**config.mk**
```make
export PLATFORM = ihp-sg13g2
export DESIGN_NAME = pc_gen
export DESIGN_NICKNAME = d
export VERILOG_FILES = /design/src/rtl/pc_pkg.sv /design/src/rtl/pc_ras.sv /design/src/rtl/pc_gen.sv
export SDC_FILE = /design/constraint.sdc
export NUM_CORES = 1
export LEC_CHECK = 0
export ABC_AREA = 1
export BUFFER_PORTS_ARGS = -buffer_cell sg13g2_buf_2
export CAP_MARGIN = 5
export CORE_UTILIZATION = 51
export DETAILED_ROUTE_END_ITERATION = 10
export PLACE_DENSITY_LB_ADDON = 0.05
export SETUP_SLACK_MARGIN = 0.4
export SLEW_MARGIN = 40
export SYNTH_ARGS = -nofsm -noshare
export SYNTH_HDL_FRONTEND = slang
export SYNTH_SLANG_ARGS = --single-unit
```
**constraint.sdc**
```tcl
create_clock -name clk -period 6.4 [get_ports clk]
set_clock_uncertainty 0.15 [all_clocks]
set_input_delay 1.28 -clock clk [delete_from_list [all_inputs] [get_ports clk]]
set_output_delay 1.28 -clock clk [all_outputs]
set_load 0.02 [all_outputs]
```
**src/rtl/pc_pkg.sv**
```systemverilog
// Shared types, defaults and the alignment helper for the program-counter generator.
package pc_pkg;

    localparam int          XLEN_DEF         = 32;
    localparam logic [31:0] RESET_VECTOR_DEF = 32'h0000_0000;
    localparam int          INC_DEF          = 4;

    typedef enum logic [1:0] {
        BOOT = 2'b00,
        RUN  = 2'b01,
        HALT = 2'b10
    } pc_state_t;

    // Addresses are widened to 64 bits so one helper serves every XLEN up to 64.
    function automatic logic is_aligned(input logic [63:0] addr, input int align_bits);
        logic [63:0] mask;
        mask = (64'd1 << align_bits) - 64'd1;
        return (addr & mask) == 64'd0;
    endfunction

endpackage

```
**src/rtl/pc_ras.sv**
```systemverilog
// Circular return-address stack; push when full overwrites the oldest entry.
// Single-cycle update, top is combinational from the pointer; no backpressure.
module pc_ras #(
    parameter int XLEN      = 32,
    parameter int RAS_DEPTH = 4
) (
    input  logic            clk,
    input  logic            rst,
    input  logic            push,
    input  logic            pop,
    input  logic            clear,
    input  logic [XLEN-1:0] push_data,
    output logic [XLEN-1:0] top,
    output logic            empty,
    output logic            full
);

    localparam int              PW      = $clog2(RAS_DEPTH);
    localparam logic [PW-1:0]   PTR_ONE = 1;
    localparam logic [PW:0]     CNT_ONE = 1;
    localparam logic [PW:0]     CNT_MAX = RAS_DEPTH[PW:0];

    logic [XLEN-1:0] mem [RAS_DEPTH];
    logic [PW-1:0]   ptr;
    logic [PW-1:0]   top_idx;
    logic [PW:0]     cnt;

    assign top_idx = ptr - PTR_ONE;
    assign top     = mem[top_idx];
    assign empty   = (cnt == '0);
    assign full    = (cnt == CNT_MAX);

    always_ff @(posedge clk or negedge rst) begin
        if (!rst) begin
            ptr <= '0;
            cnt <= '0;
        end else if (clear) begin
            ptr <= '0;
            cnt <= '0;
        end else if (push) begin
            ptr <= ptr + PTR_ONE;
            if (!full) cnt <= cnt + CNT_ONE;
        end else if (pop && !empty) begin
            ptr <= top_idx;
            cnt <= cnt - CNT_ONE;
        end
    end

    // Entries are only read while the count says they are valid, so no reset is needed.
    always_ff @(posedge clk) begin
        if (push && !clear) mem[ptr] <= push_data;
    end

endmodule

```
**src/rtl/pc_gen.sv**
```systemverilog
// Program-counter generator: sequential advance, redirects, traps and RAS return prediction.
// pc is registered, one cycle after the triggering edge; pc held while pc_ready is low.
module pc_gen
    import pc_pkg::*;
#(
    parameter int              XLEN         = XLEN_DEF,
    parameter logic [XLEN-1:0] RESET_VECTOR = XLEN'(RESET_VECTOR_DEF),
    parameter int              INC          = INC_DEF,
    parameter int              ALIGN_BITS   = 2,
    parameter int              RAS_DEPTH    = 4
) (
    input  logic            clk,
    input  logic            rst,
    output logic [XLEN-1:0] pc,
    output logic            pc_valid,
    input  logic            pc_ready,
    input  logic            redirect_valid,
    input  logic [XLEN-1:0] redirect_pc,
    input  logic            trap_valid,
    input  logic [XLEN-1:0] trap_vec,
    input  logic            call_hint,
    input  logic            ret_hint,
    output logic            fault,
    output logic            ras_miss
);

    localparam logic [XLEN-1:0] INC_V = XLEN'(INC);

    pc_state_t       state, state_nxt;
    logic [XLEN-1:0] pc_nxt, pc_seq, ras_top;
    logic            fault_nxt, miss_nxt, fire;
    logic            ras_push, ras_pop, ras_clear, ras_empty;

    assign pc_valid = (state == RUN);
    assign fire     = pc_valid & pc_ready;
    assign pc_seq   = pc + INC_V;

    always_comb begin
        state_nxt = state;
        pc_nxt    = pc;
        fault_nxt = fault;
        miss_nxt  = 1'b0;
        ras_push  = 1'b0;
        ras_pop   = 1'b0;
        ras_clear = 1'b0;
        if (trap_valid) begin
            pc_nxt    = trap_vec;
            state_nxt = RUN;
            fault_nxt = 1'b0;
            ras_clear = 1'b1;
        end else if (state == BOOT) begin
            state_nxt = RUN;
        end else if (state == RUN) begin
            if (redirect_valid) begin
                if (is_aligned(64'(redirect_pc), ALIGN_BITS)) begin
                    pc_nxt = redirect_pc;
                end else begin
                    state_nxt = HALT;
                    fault_nxt = 1'b1;
                end
            end else if (fire) begin
                // Return wins over call when both hints are set, and never pushes.
                if (ret_hint) begin
                    if (!ras_empty) begin
                        pc_nxt  = ras_top;
                        ras_pop = 1'b1;
                    end else begin
                        pc_nxt   = pc_seq;
                        miss_nxt = 1'b1;
                    end
                end else begin
                    pc_nxt   = pc_seq;
                    ras_push = call_hint;
                end
            end
        end
    end

    always_ff @(posedge clk or negedge rst) begin
        if (!rst) begin
            state    <= BOOT;
            pc       <= RESET_VECTOR;
            fault    <= 1'b0;
            ras_miss <= 1'b0;
        end else begin
            state    <= state_nxt;
            pc       <= pc_nxt;
            fault    <= fault_nxt;
            ras_miss <= miss_nxt;
        end
    end

    pc_ras #(
        .XLEN      (XLEN),
        .RAS_DEPTH (RAS_DEPTH)
    ) u_ras (
        .clk       (clk),
        .rst       (rst),
        .push      (ras_push),
        .pop       (ras_pop),
        .clear     (ras_clear),
        .push_data (pc_seq),
        .top       (ras_top),
        .empty     (ras_empty),
        .full      ()
    );

endmodule

```
# Word-level counts from Yosys, hierarchy flattened
# Memory sizes are Yosys's and may differ from the RTL's.
# Index checks and enable logic that the tools add are counted.
[op_classes]
n_addsub = 5
bitwise_logic = 1
reduce_logical = 17
muxes = 48
eq_ne = 7
[ops]
columns = ["op", "n"]
rows = [
  ["$mux W32", 8],
  ["$logic_not A64 Y1", 1],
  ["$add A32 B3 Y32 const B", 1],
  ["$mux W1", 28],
  ["$mux W2", 8],
  ["$mux W3", 4],
  ["$reduce_bool A3 Y1", 4],
  ["$reduce_and A4 Y1", 2],
  ["$ne A3 B3 Y1 const B", 2],
  ["$ne A2 B2 Y1 const B", 2],
  ["$reduce_bool A2 Y1", 2],
  ["$add A3 B1 Y3 const B", 1],
  ["$eq A3 B3 Y1 const B", 1],
  ["$logic_not A3 Y1", 1],
  ["$ne A3 B1 Y1 const B", 1],
  ["$reduce_and A3 Y1", 1],
  ["$sub A3 B1 Y3 const B", 1],
  ["$add A2 B1 Y2 const B", 1],
  ["$eq A2 B1 Y1 const B", 1],
  ["$logic_and A1 B1 Y1", 2],
  ["$logic_not A1 Y1", 2],
  ["$logic_not A2 Y1", 1],
  ["$reduce_and A2 Y1", 1],
  ["$sub A2 B1 Y2 const B", 1],
  ["$and A1 B1 Y1", 1],
]
[word_totals]
mem_bits_rw = 128
memories = 1
output_inout_bits = 35
inputBits = 71
register_bits = 41
elab_cells = 85
[memory_table]
columns = ["name", "depth", "word_bits", "rd", "rd_ports_with_merged_regs", "write_ports", "line", "source"]
rows = [
  ["u_ras.mem", 4, 32, 1, 0, 1, "pc_ras.sv:23", "logic [XLEN-1:0] mem [RAS_DEPTH];"],
]

# Longest topological paths before layout
# Gate-level depths: netlist (run 1).
[logic_depth]
word_depth = 12
depth_mapped = 16
mapped_depth_nobuf = 13

# By module
# Synthesis (run 1) repeated with hierarchy kept, for this count alone.
[unflattened]
cells_unflattened = 958
area_unflattened_um2 = 15298.1
[modules_own_cells]
columns = ["mod", "area_each_um2", "seq_area_each_um2", "n_inst", "cells_per_inst"]
rows = [
  ["pc_ras", 10693.5, 6515.5, 1, 609],
  ["pc_gen", 4604.6, 1763.6, 1, 349],
]

# Least setup slack after synthesis (run 1)
# No wires, ideal clock.
[synth_path]
path_kind = "input-to-reg"
startpoint = "input trap_valid"
endpoint = "memory u_ras.mem[0][27]"
path_buffers = 4
t_arrival_ps = 2384
setup_ps = 124
path_slack_ps = 3742
t_required_ps = 6126
path_stages = 13
path_cell_list = "buf_1 > nor2_1 > inv_1 > nor3_1 > nand3_1 > buf_1 > inv_1 > nand2_1 > buf_1 > inv_1 > buf_1 > nor2_1 > a21oi_1"
[synth_between]
elab_chain_len = 5
word_cells_on_any_way = 6
cone_classes = "4 x mux; 2 x reduce/logical"
[synth_rtl]
columns = ["element", "line", "source"]
rows = [
  ["start: declaration", "pc_gen.sv:19", "input logic trap_valid,"],
  ["$mux W1", "pc_gen.sv:46", "if (trap_valid) begin"],
  ["$logic_not A1 Y1", "pc_ras.sv:51", "if (push && !clear) mem[ptr] <= push_data;"],
  ["$logic_and A1 B1 Y1 *", "pc_ras.sv:51", ""],
  ["$mux W1 *", "pc_ras.sv:51", ""],
  ["$mux W1 (not written as such) *", "pc_ras.sv:51", ""],
  ["end: declaration", "pc_ras.sv:23", ""],
]
# Mark *: on every way between the ends. The rest lies on a longest branch, timed or not.

# Worst setup path after layout (run 1)
[layout_path]
startpoint = "register pc[2]"
endpoint = "memory u_ras.mem[0][31]"
[layout_between]
elab_chain_len = 1
[layout_rtl]
columns = ["element", "line", "source"]
rows = [
  ["start: declaration", "pc_gen.sv:14", "output logic [XLEN-1:0] pc,"],
  ["start signal: assignment", "pc_gen.sv:87", "pc <= pc_nxt;"],
  ["$add A32 B3 Y32", "pc_gen.sv:36", "assign pc_seq = pc + INC_V;"],
]
# No other way between the ends.

==> impl_metrics.json, run 1 <==
{
  "status": "finished, violations left",
  "violations": "fanout limit",
  "leakagePower_nw": 713,
  "die_w_um": 206,
  "synth_comb_area_leader": "compound AO/OA/AOI/OAI gates",
  "via_per_inst": 5.84,
  "clock_latency_ns": 0.37,
  "finalCritPeriodShare_pct": 49.7,
  "rows": 44,
  "seq_area_frac_synth_pct": 55.8,
  "synth_simple_gate_area_share_pct": 15.9,
  "drv_slew": 0,
  "ys_types": 25,
  "pwr_density_cell_nw_per_um2": 180,
  "overflow": 0,
  "synth_compound_area_share_pct": 21.0,
  "synthXorXnorAreaFrac_pct": 0.880,
  "cts_tree": "done",
  "die_area_um2": 42300,
  "grt_pass1_vias": 7744,
  "worstSetupEndpointType": "flip-flop",
  "routabilityCongestion": 0.498,
  "core_um2": 28300,
  "ioPinCount": 106,
  "setup_violations": 0,
  "nWellTaps": 0,
  "cp_slowest_cell": "nand4_1",
  "worst_slew_pin_slew_ns": 0.458,
  "cpPeakStageDelay_ns": 0.41,
  "ant_nets": 0,
  "die_h_um": 206,
  "first_iter_violations": 315,
  "synthMuxAreaShare_pct": 0,
  "htree_levels": 5,
  "hold_class": "reg2reg",
  "max-slew-margin-rel_pct": 81.7,
  "yosysMostFrequentCell": "dfrbpq_1",
  "port_buffers": 105,
  "post-route-util_pct": 65.0,
  "netlist.area_leader.share_pct": 55.8,
  "reg2reg_depth": 12,
  "syn_to_final_growth_pct": 23.7,
  "rr_endpoint": "u_ras.mem[0][31]",
  "clock_path_buffers": 3,
  "reg2reg_slack_ns": 3.22,
  "vias": 7301,
  "critPathTopFamily": "simple AND/OR/NAND/NOR gates",
  "grt_max_degree": 17,
  "layout-drive-gt1-share_pct": 13.1,
  "cp_max_fo": 8,
  "hold_depth": 2,
  "grt_setup_unrepaired": "false",
  "stdcell_count": 1251,
  "r2r-start": "pc[2]",
  "ctsResizeCount": 0,
  "antenna_found_initial": 0,
  "post-place-cells": 1193,
  "synth.yosys.warnings": 1,
  "max-vdd-ir-drop_v": 0.00449,
  "clock-sinks": 169,
  "synth_largest_area_cell": "dfrbpq_1",
  "crit_buf_inv": 0,
  "cap_violations": 0,
  "hold_path.startpoint": "u_ras.mem[0][13]",
  "cts_setup_buffers": 0,
  "drv_fanout": 1,
  "cts_hold_buf": 0,
  "cp_cell_sequence": "nand2_2 -> nor3_2 -> nand4_1 -> nor3_2 -> nand4_1 -> nor3_2 -> nand4_1 -> nor3_2 -> nand3_1 -> nand2b_2 -> nand2_2 -> a21oi_1",
  "critPathLaunchType": "flip-flop",
  "wl_per_cell_um": 25.3,
  "synth_area_um2": 14900,
  "routed_wl_mm": 31.7,
  "numCtsBuffers": 49,
  "grt_pass1_wl_mm": 50.2,
  "path_common_cell": "nor3_2",
  "required_ns": 6.49,
  "path_clk_slew_ns": 0.03,
  "hpwl_mm": 24.3,
  "ys.flop_type": "dfrbpq_1",
  "period_needed_ns": 3.18,
  "cp.arrival_ns": 3.27,
  "synth-seq-cells": 169,
  "firstDrtPassIters": 4,
  "track_usage_pct": 10.2,
  "synthCells": 945,
  "whs_endpoint": "u_ras.mem[0][13]",
  "max_freq_mhz": 314,
  "drc_errors": 0,
  "worstSetupPathType": "reg2reg",
  "start_util_pct": 52.6,
  "setup_tns_ns": 0,
  "finalNetCount": 1315,
  "n_antenna_cell": 0,
  "yosys-top-cells-area": "dfrbpq_1 56%, a22oi_1 8.4%, nand2_1 7.2%",
  "syn_avg_cell_area_um2": 15.7,
  "hold_viol": 0,
  "synthTopCellsByCount": "169 x dfrbpq_1, 147 x nand2_1, 115 x a22oi_1",
  "cts-root-buf": "buf_8"
}
==> logic make-up after synthesis <==
group,Yosys count
and+or+nand+nor,304
xor gates and xnor gates,9
DFF,169
other,1
AOI/OAI and AO/OA,313
buffers and inverters,149
==> cell usage in the layout (no fill, tap or decap) <==
cell,count
a21o_1,6
a21oi_1,107
a221oi_1,9
a22oi_1,115
and2_1,2
buf_1,82
buf_16,16
buf_2,105
buf_8,33
dfrbpq_1,169
inv_1,92
nand2_1,147
nand2_2,5
nand2b_1,2
nand2b_2,1
nand3_1,21
nand3b_1,1
nand4_1,4
nor2_1,107
nor3_1,8
nor3_2,4
nor4_1,2
o21ai_1,76
tiehi,128
xnor2_1,8
xor2_1,1
==> worst register-to-register path: cells and delay by family, from the launching register on <==
family / cells / stage delay [ns]
AND/OR/NAND/NOR: 11 / 2.55
flip-flops: 1 / 0.28
AO/OA/AOI/OAI: 1 / 0.08
==> stage by stage <==
step / cell area [µm²] / power, mW / hold WS [ns] / setup WS [ns]
after floorplan: 15800 / 2.06 / 0.118 / 3.74
after global placement: 16800 / 2.20 / 0.128 / 3.13
after detailed placement: 16800 / 2.21 / 0.132 / 3.06
after CTS: 18400 / 3.31 / 0.141 / 3.19
after global routing: 18400 / 3.43 / 0.151 / 2.76
final: 18400 / 3.30 / 0.137 / 3.22
==> per-layer routing <==
| layer | wire length, µm | global-route usage, % |
|---|---|---|
| Metal2 | 15500 | 23.4 |
| Metal3 | 15200 | 17.8 |
| Metal4 | 918 | 0.147 |
| Metal5 | 29 | 0 |
==> registers in the layout, indices dropped and copies added, names as in the netlist <==
signal and count:
u_ras.cnt 3, u_ras.mem 128, pc 32, state 2
u_ras.ptr 2, fault 1, ras_miss 1
==> worst max-delay path by stage <==
stage	endpoint	start	slack (ns)	cells after the start
global route	u_ras.mem[3][29]	pc[2]	2.76	12
global placement	u_ras.mem[0][21]	trap_valid	3.13	12
floorplan	u_ras.mem[0][27]	trap_valid	3.74	13
CTS	u_ras.mem[0][31]	pc[2]	3.19	12
finish	u_ras.mem[0][31]	pc[2]	3.22	12
detailed placement	u_ras.mem[2][12]	trap_valid	3.06	11
==> final cells by class <==
type                       count  area (µm²)
clock buffer                  49        1500
sequential                   169        8280
timing repair buffer         187        1550
tie                          128         929
inverter                      83         452
clock inverter                 9        49.0
fill                        1490        9900
multi-input combinational    626        5600
==> where the power goes <==
group | switching (mW) | internal [mW]
sequential | 0.0869 | 1.73
clock | 0.350 | 0.745
combinational | 0.247 | 0.142
total | 0.683 | 2.62
Power figures use the tool's default switching activity.
==> run 2, diff against run 1 <==
- clock period: 6.4 -> 2.58 ns (I/O delays scaled with it)
==> impl_metrics.json, run 2 (synthesis results as in run 1) <==
{
  "status": "finished, violations left",
  "violations": "fanout limit",
  "clock_path_buffers": 3,
  "whs_endpoint": "u_ras.mem[0][3]",
  "cts-root-buf": "buf_8",
  "reg2reg_depth": 23,
  "critPathTopFamily": "buffers and inverters",
  "whs_ns": 0.137,
  "cts_hold_buf": 0,
  "drv_fanout": 1,
  "port_buffers": 105,
  "pwr_density_cell_nw_per_um2": 436,
  "grt_pass1_vias": 7810,
  "rows": 44,
  "overflow": 0,
  "grt_setup_unrepaired": "true",
  "hold_path.startpoint": "u_ras.mem[0][3]",
  "firstDrtPassIters": 4,
  "wl_per_cell_um": 25.5,
  "worstSetupEndpointType": "flip-flop",
  "clock-sinks": 169,
  "hold_depth": 2,
  "n_antenna_cell": 0,
  "cap_violations": 0,
  "grt_max_degree": 17,
  "antenna_found_initial": 0,
  "clock_latency_ns": 0.37,
  "final_cell_mix": "166 x dfrbpq_1, 142 x nand2_1, 128 x tiehi",
  "track_usage_pct": 10.5,
  "finalNetCount": 1360,
  "htree_levels": 5,
  "max-slew-margin-rel_pct": 83.7,
  "hold_class": "reg2reg",
  "crit_buf_inv": 16,
  "first_iter_violations": 327,
  "numCtsBuffers": 49,
  "path_clk_slew_ns": 0.03,
  "die_w_um": 206,
  "core_um2": 28300,
  "cp_cell_sequence": "nand2_2 -> nor3_2 -> nand4_1 -> buf_1 -> buf_1 -> buf_1 -> buf_1 -> buf_1 -> buf_1 -> buf_2 -> buf_1 -> buf_1 -> buf_1 -> buf_1 -> buf_1 -> buf_1 -> buf_1 -> buf_2 -> nor2_2 -> inv_2 -> nand2_2 -> nand2_2 -> o21ai_1",
  "syn_to_final_growth_pct": 27.0,
  "hold_viol": 0,
  "largest_reg_flops": 128,
  "cp.arrival_ns": 2.23,
  "layout-drive-gt1-share_pct": 16.1,
  "grt_pass1_wl_mm": 51.0,
  "finalCritPeriodShare_pct": 82.9,
  "reg2reg_slack_ns": 0.44,
  "reg.largest.list": "u_ras.mem x128, pc x32, u_ras.cnt x3",
  "routabilityCongestion": 0.499,
  "drv_slew": 0,
  "required_ns": 2.67,
  "hpwl_mm": 24.5,
  "max-vdd-ir-drop_v": 0.00547,
  "leakagePower_nw": 689,
  "cts_tree": "done",
  "worst_slew_pin_slew_ns": 0.407,
  "via_per_inst": 5.81,
  "drc_errors": 0,
  "fill_cells": 1458,
  "cp_slowest_cell": "dfrbpq_2",
  "die_h_um": 206,
  "max_freq_mhz": 467,
  "period_needed_ns": 2.14,
  "path_common_cell": "buf_1",
  "ant_nets": 0,
  "start_util_pct": 52.6,
  "die_area_um2": 42300,
  "setup_violations": 0,
  "nWellTaps": 0,
  "r2r-start": "pc[3]",
  "layout_commonest_cell": "dfrbpq_1",
  "critPathLaunchType": "flip-flop",
  "worstSetupPathType": "reg2reg",
  "setup_tns_ns": 0,
  "cpPeakStageDelay_ns": 0.19,
  "crit_start": "pc[3]",
  "cp_max_fo": 4,
  "rr_endpoint": "u_ras.mem[0][10]",
  "routed_wl_mm": 33.1,
  "vias": 7530,
  "ioPinCount": 106,
  "top_register": "u_ras.mem"
}
## run 2: cell count changes in the layout (fill, tap and decap cells not counted), moves of 5 or more
cell	previous run	this run
buf_1	82	113
buf_2	105	116
a21oi_1	107	97
a21oi_2	0	10
inv_1	92	84
inv_2	0	8
nand2_1	147	142
nand2_2	5	10
## run 2: how the worst max path moves through the flow
stage | end | slack, ns | cells past startpoint
after floorplan | pc[31] | 0.40 | 15
after global placement | u_ras.mem[1][31] | 0.15 | 12
after detailed placement | u_ras.mem[1][31] | 0.02 | 12
after CTS | u_ras.mem[3][28] | 0.40 | 14
after global routing | pc[29] | 0.29 | 15
final | u_ras.mem[0][10] | 0.44 | 23
## run 2: what timing repair did
item	in CTS	in global routing
gates resized for setup	5	32
setup buffers	25	7
setup endpoints to repair	58	74
pin swaps	7	12
## run 2: cell type report
type	count	area, µm²	area share (%)
Clock buffer	49	1500	7.97
Clock inverter	9	49.0	0.260
Inverter	83	466	2.47
Multi-Input combinational cell	626	5700	30.2
Sequential cell	169	8280	43.9
Tie cell	128	929	4.92
Timing Repair Buffer	232	1930	10.3
## run 2: per-stage QoR
step | instance area [µm²] | instances | setup slack [ns] | util (%) | power [mW]
floorplan | 15800 | 1072 | 0.401 | - | 5.11
global placement | 16900 | 1206 | 0.146 | 59.9 | 5.47
detailed placement | 16900 | 1206 | 0.0170 | 59.9 | 5.49
CTS | 18700 | 1289 | 0.403 | 66.1 | 8.23
global route | 18900 | 1296 | 0.287 | 66.8 | 8.54
finish | 18900 | 1296 | 0.441 | 66.8 | 8.23
## run 2: worst reg2reg max path: stages (launching register included)
cell,delay [ns]
dfrbpq_2,0.19
nand2_2,0.07
nor3_2,0.12
nand4_1,0.14
buf_1,0.10
buf_1,0.06
buf_1,0.06
buf_1,0.07
buf_1,0.07
buf_1,0.06
buf_2,0.07
buf_1,0.06
buf_1,0.07
buf_1,0.07
buf_1,0.06
buf_1,0.07
buf_1,0.07
buf_1,0.06
buf_2,0.08
nor2_2,0.05
inv_2,0.05
nand2_2,0.04
nand2_2,0.08
o21ai_1,0.10
## run 2: power by group
part / switching, mW / total, mW / internal [mW]
sequential: 0.213 / 4.51 / 4.29
clock: 0.873 / 2.72 / 1.85
combinational: 0.637 / 1.00 / 0.367
## run 2: metal layers
layer | global-route usage [%] | vias up | wire, µm
Metal1 | - | 3948 | -
Metal2 | 25.0 | 3400 | 16900
Metal3 | 17.6 | 182 | 15100
Metal4 | 0.0946 | 0 | 1080
Metal5 | 0 | - | 0
==> run 3, diff against run 2 <==
- clock period: 2.58 -> 2.1 ns (I/O delays scaled with it)
==> impl_metrics.json, run 3 (synthesis results as in run 1) <==
{
  "hold_viol": 0,
  "intPower_mw": 8.06,
  "track_usage_pct": 10.4,
  "layout_commonest_cell": "dfrbpq_1",
  "endpoint": "u_ras.mem[2][5]",
  "r2r-start": "pc[2]",
  "finalCritPeriodShare_pct": 103,
  "via_per_inst": 5.72,
  "cp.arrival_ns": 2.26,
  "rows": 44,
  "path_clk_slew_ns": 0.03,
  "clock_path_buffers": 3,
  "status": "finished, violations left",
  "crit_start": "pc[2]",
  "setup_violations": 39,
  "numCtsBuffers": 49,
  "final_cell_area_um2": 19800,
  "drv_fanout": 1,
  "place_area_um2": 17200,
  "max_freq_mhz": 462,
  "period_needed_ns": 2.17,
  "critPathLaunchType": "flip-flop",
  "final_cell_mix": "166 x dfrbpq_1, 140 x buf_2, 133 x buf_1",
  "power_frac_seq_pct": 54.0,
  "cap_violations": 0,
  "swShare_pct": 21.3,
  "firstDrtPassIters": 4,
  "reg.largest.list": "u_ras.mem x128, pc x32, u_ras.cnt x3",
  "core_um2": 28300,
  "wl_per_cell_um": 24.6,
  "die_area_um2": 42300,
  "clock_latency_ns": 0.37,
  "cp_max_fo": 4,
  "grt_pass1_wl_mm": 50.8,
  "violations": "fanout limit, setup timing",
  "htree_levels": 5,
  "overflow": 0,
  "routed_wl_mm": 33.1,
  "cts-root-buf": "buf_8",
  "nWellTaps": 0,
  "rr_endpoint": "u_ras.mem[2][5]",
  "grt_setup_unrepaired": "true",
  "finalNetCount": 1410,
  "clockPowerShare_pct": 32.6,
  "stdcell_count": 1346,
  "setup_tns_ns": -1.03,
  "worst_slack_ns": -0.0658,
  "grt-busiest-layer": "Metal2",
  "first_iter_violations": 390,
  "ioPinCount": 106,
  "max-vdd-ir-drop_v": 0.0132,
  "grtUsagemetal2_pct": 24.8,
  "max-slew-margin-rel_pct": 84.3,
  "worstSetupPathType": "reg2reg",
  "layout-drive-gt1-share_pct": 24.9,
  "grt_use_metal3_pct": 17.4,
  "ant_nets": 0,
  "required_ns": 2.19,
  "fill_cells": 1382,
  "reg2reg_slack_ns": -0.07,
  "p_switching_mw": 2.18,
  "antenna_found_initial": 0,
  "vias": 7704,
  "worstSetupEndpointType": "flip-flop",
  "cts_hold_buf": 0,
  "cts_tree": "done",
  "pwr_density_cell_nw_per_um2": 517,
  "post-place-cells": 1234,
  "syn_to_final_growth_pct": 33.3,
  "clock-sinks": 169,
  "hpwl_mm": 24.2,
  "hold_class": "in2reg",
  "routabilityCongestion": 0.500,
  "power_frac_comb_pct": 13.4,
  "leakagePower_nw": 655,
  "die_w_um": 206,
  "grt_max_degree": 17,
  "port_buffers": 105,
  "n_antenna_cell": 0,
  "die_h_um": 206,
  "reg2reg_depth": 26,
  "largest_reg_flops": 128,
  "use_metal4_pct": 0,
  "drv_slew": 0,
  "drc_errors": 0,
  "worst_slew_pin_slew_ns": 0.393,
  "top_register": "u_ras.mem",
  "grt_pass1_vias": 7941,
  "start_util_pct": 52.6
}
run 3: timing repair:
action | CTS | global route
endpoints found under the setup margin | 88 | 148
gates resized for setup | 30 | 137
pin swaps | 5 | 39
setup buffers | 32 | 22
run 3: routing by layer:
layer / wire, µm / up-vias / part of all wire (%)
Metal1: - / 4059 / -
Metal2: 16600 / 3476 / 50
Metal3: 15100 / 165 / 46
Metal4: 1260 / 4 / 3.8
Metal5: 70 / - / 0.21
run 3: power by group through the flow:
stage          Combinational, mW  Clock (mW)  Sequential, mW
2_1_floorplan              0.750           0            5.54
3_3_place_gp                1.18           0            5.55
3_5_place_dp                1.20           0            5.55
4_1_cts                     1.25        3.36            5.52
5_1_grt                     1.53        3.51            5.58
6_report                    1.37        3.34            5.53
run 3: worst min-delay path by stage:
stage                           from               end  cells after the start
finish                      ret_hint          ras_miss                      3
global route                ret_hint          ras_miss                      3
CTS                         ret_hint          ras_miss                      3
detailed placement   u_ras.mem[3][5]   u_ras.mem[3][5]                      2
global placement    u_ras.mem[1][10]  u_ras.mem[1][10]                      2
floorplan            u_ras.mem[0][4]   u_ras.mem[0][4]                      2
run 3: area by class of cell:
| type | instances | area (µm²) | area share, % |
|---|---|---|---|
| clock inverters | 9 | 49.0 | 0.247 |
| multi-input cells | 626 | 6080 | 30.7 |
| tie cells | 128 | 929 | 4.69 |
| repair buffers | 282 | 2420 | 12.2 |
| clock buffers | 49 | 1500 | 7.60 |
| inverters | 83 | 528 | 2.67 |
| flip-flops and latches | 169 | 8280 | 41.8 |
run 3: through the flow:
| step | total power [mW] | hold WS (ns) | worst slack, ns | util [%] |
|---|---|---|---|---|
| floorplan | 6.29 | 0.118 | -0.0743 | - |
| global placement | 6.73 | 0.129 | 0.0116 | 60.7 |
| detailed placement | 6.75 | 0.133 | -0.0679 | 60.7 |
| CTS | 10.1 | 0.0462 | 0.0392 | 67.5 |
| global route | 10.6 | 0.0554 | -0.228 | 70.1 |
| finish | 10.2 | 0.0812 | -0.0658 | 70.1 |
run 3: worst max-delay path, cell delays in order (launching register included):
cell and delay (ns):
dfrbpq_2 0.18, nand2_2 0.06, buf_1 0.07, buf_1 0.06, buf_1 0.06, buf_1 0.06
buf_1 0.07, buf_1 0.06, buf_1 0.07, buf_1 0.07, buf_2 0.07, buf_2 0.08
buf_2 0.07, buf_2 0.07, buf_2 0.07, buf_1 0.07, buf_1 0.06, buf_1 0.06
buf_1 0.06, buf_1 0.06, buf_2 0.08, inv_2 0.03, a21oi_2 0.06, nor2_2 0.07
buf_1 0.08, inv_2 0.05, o21ai_1 0.08
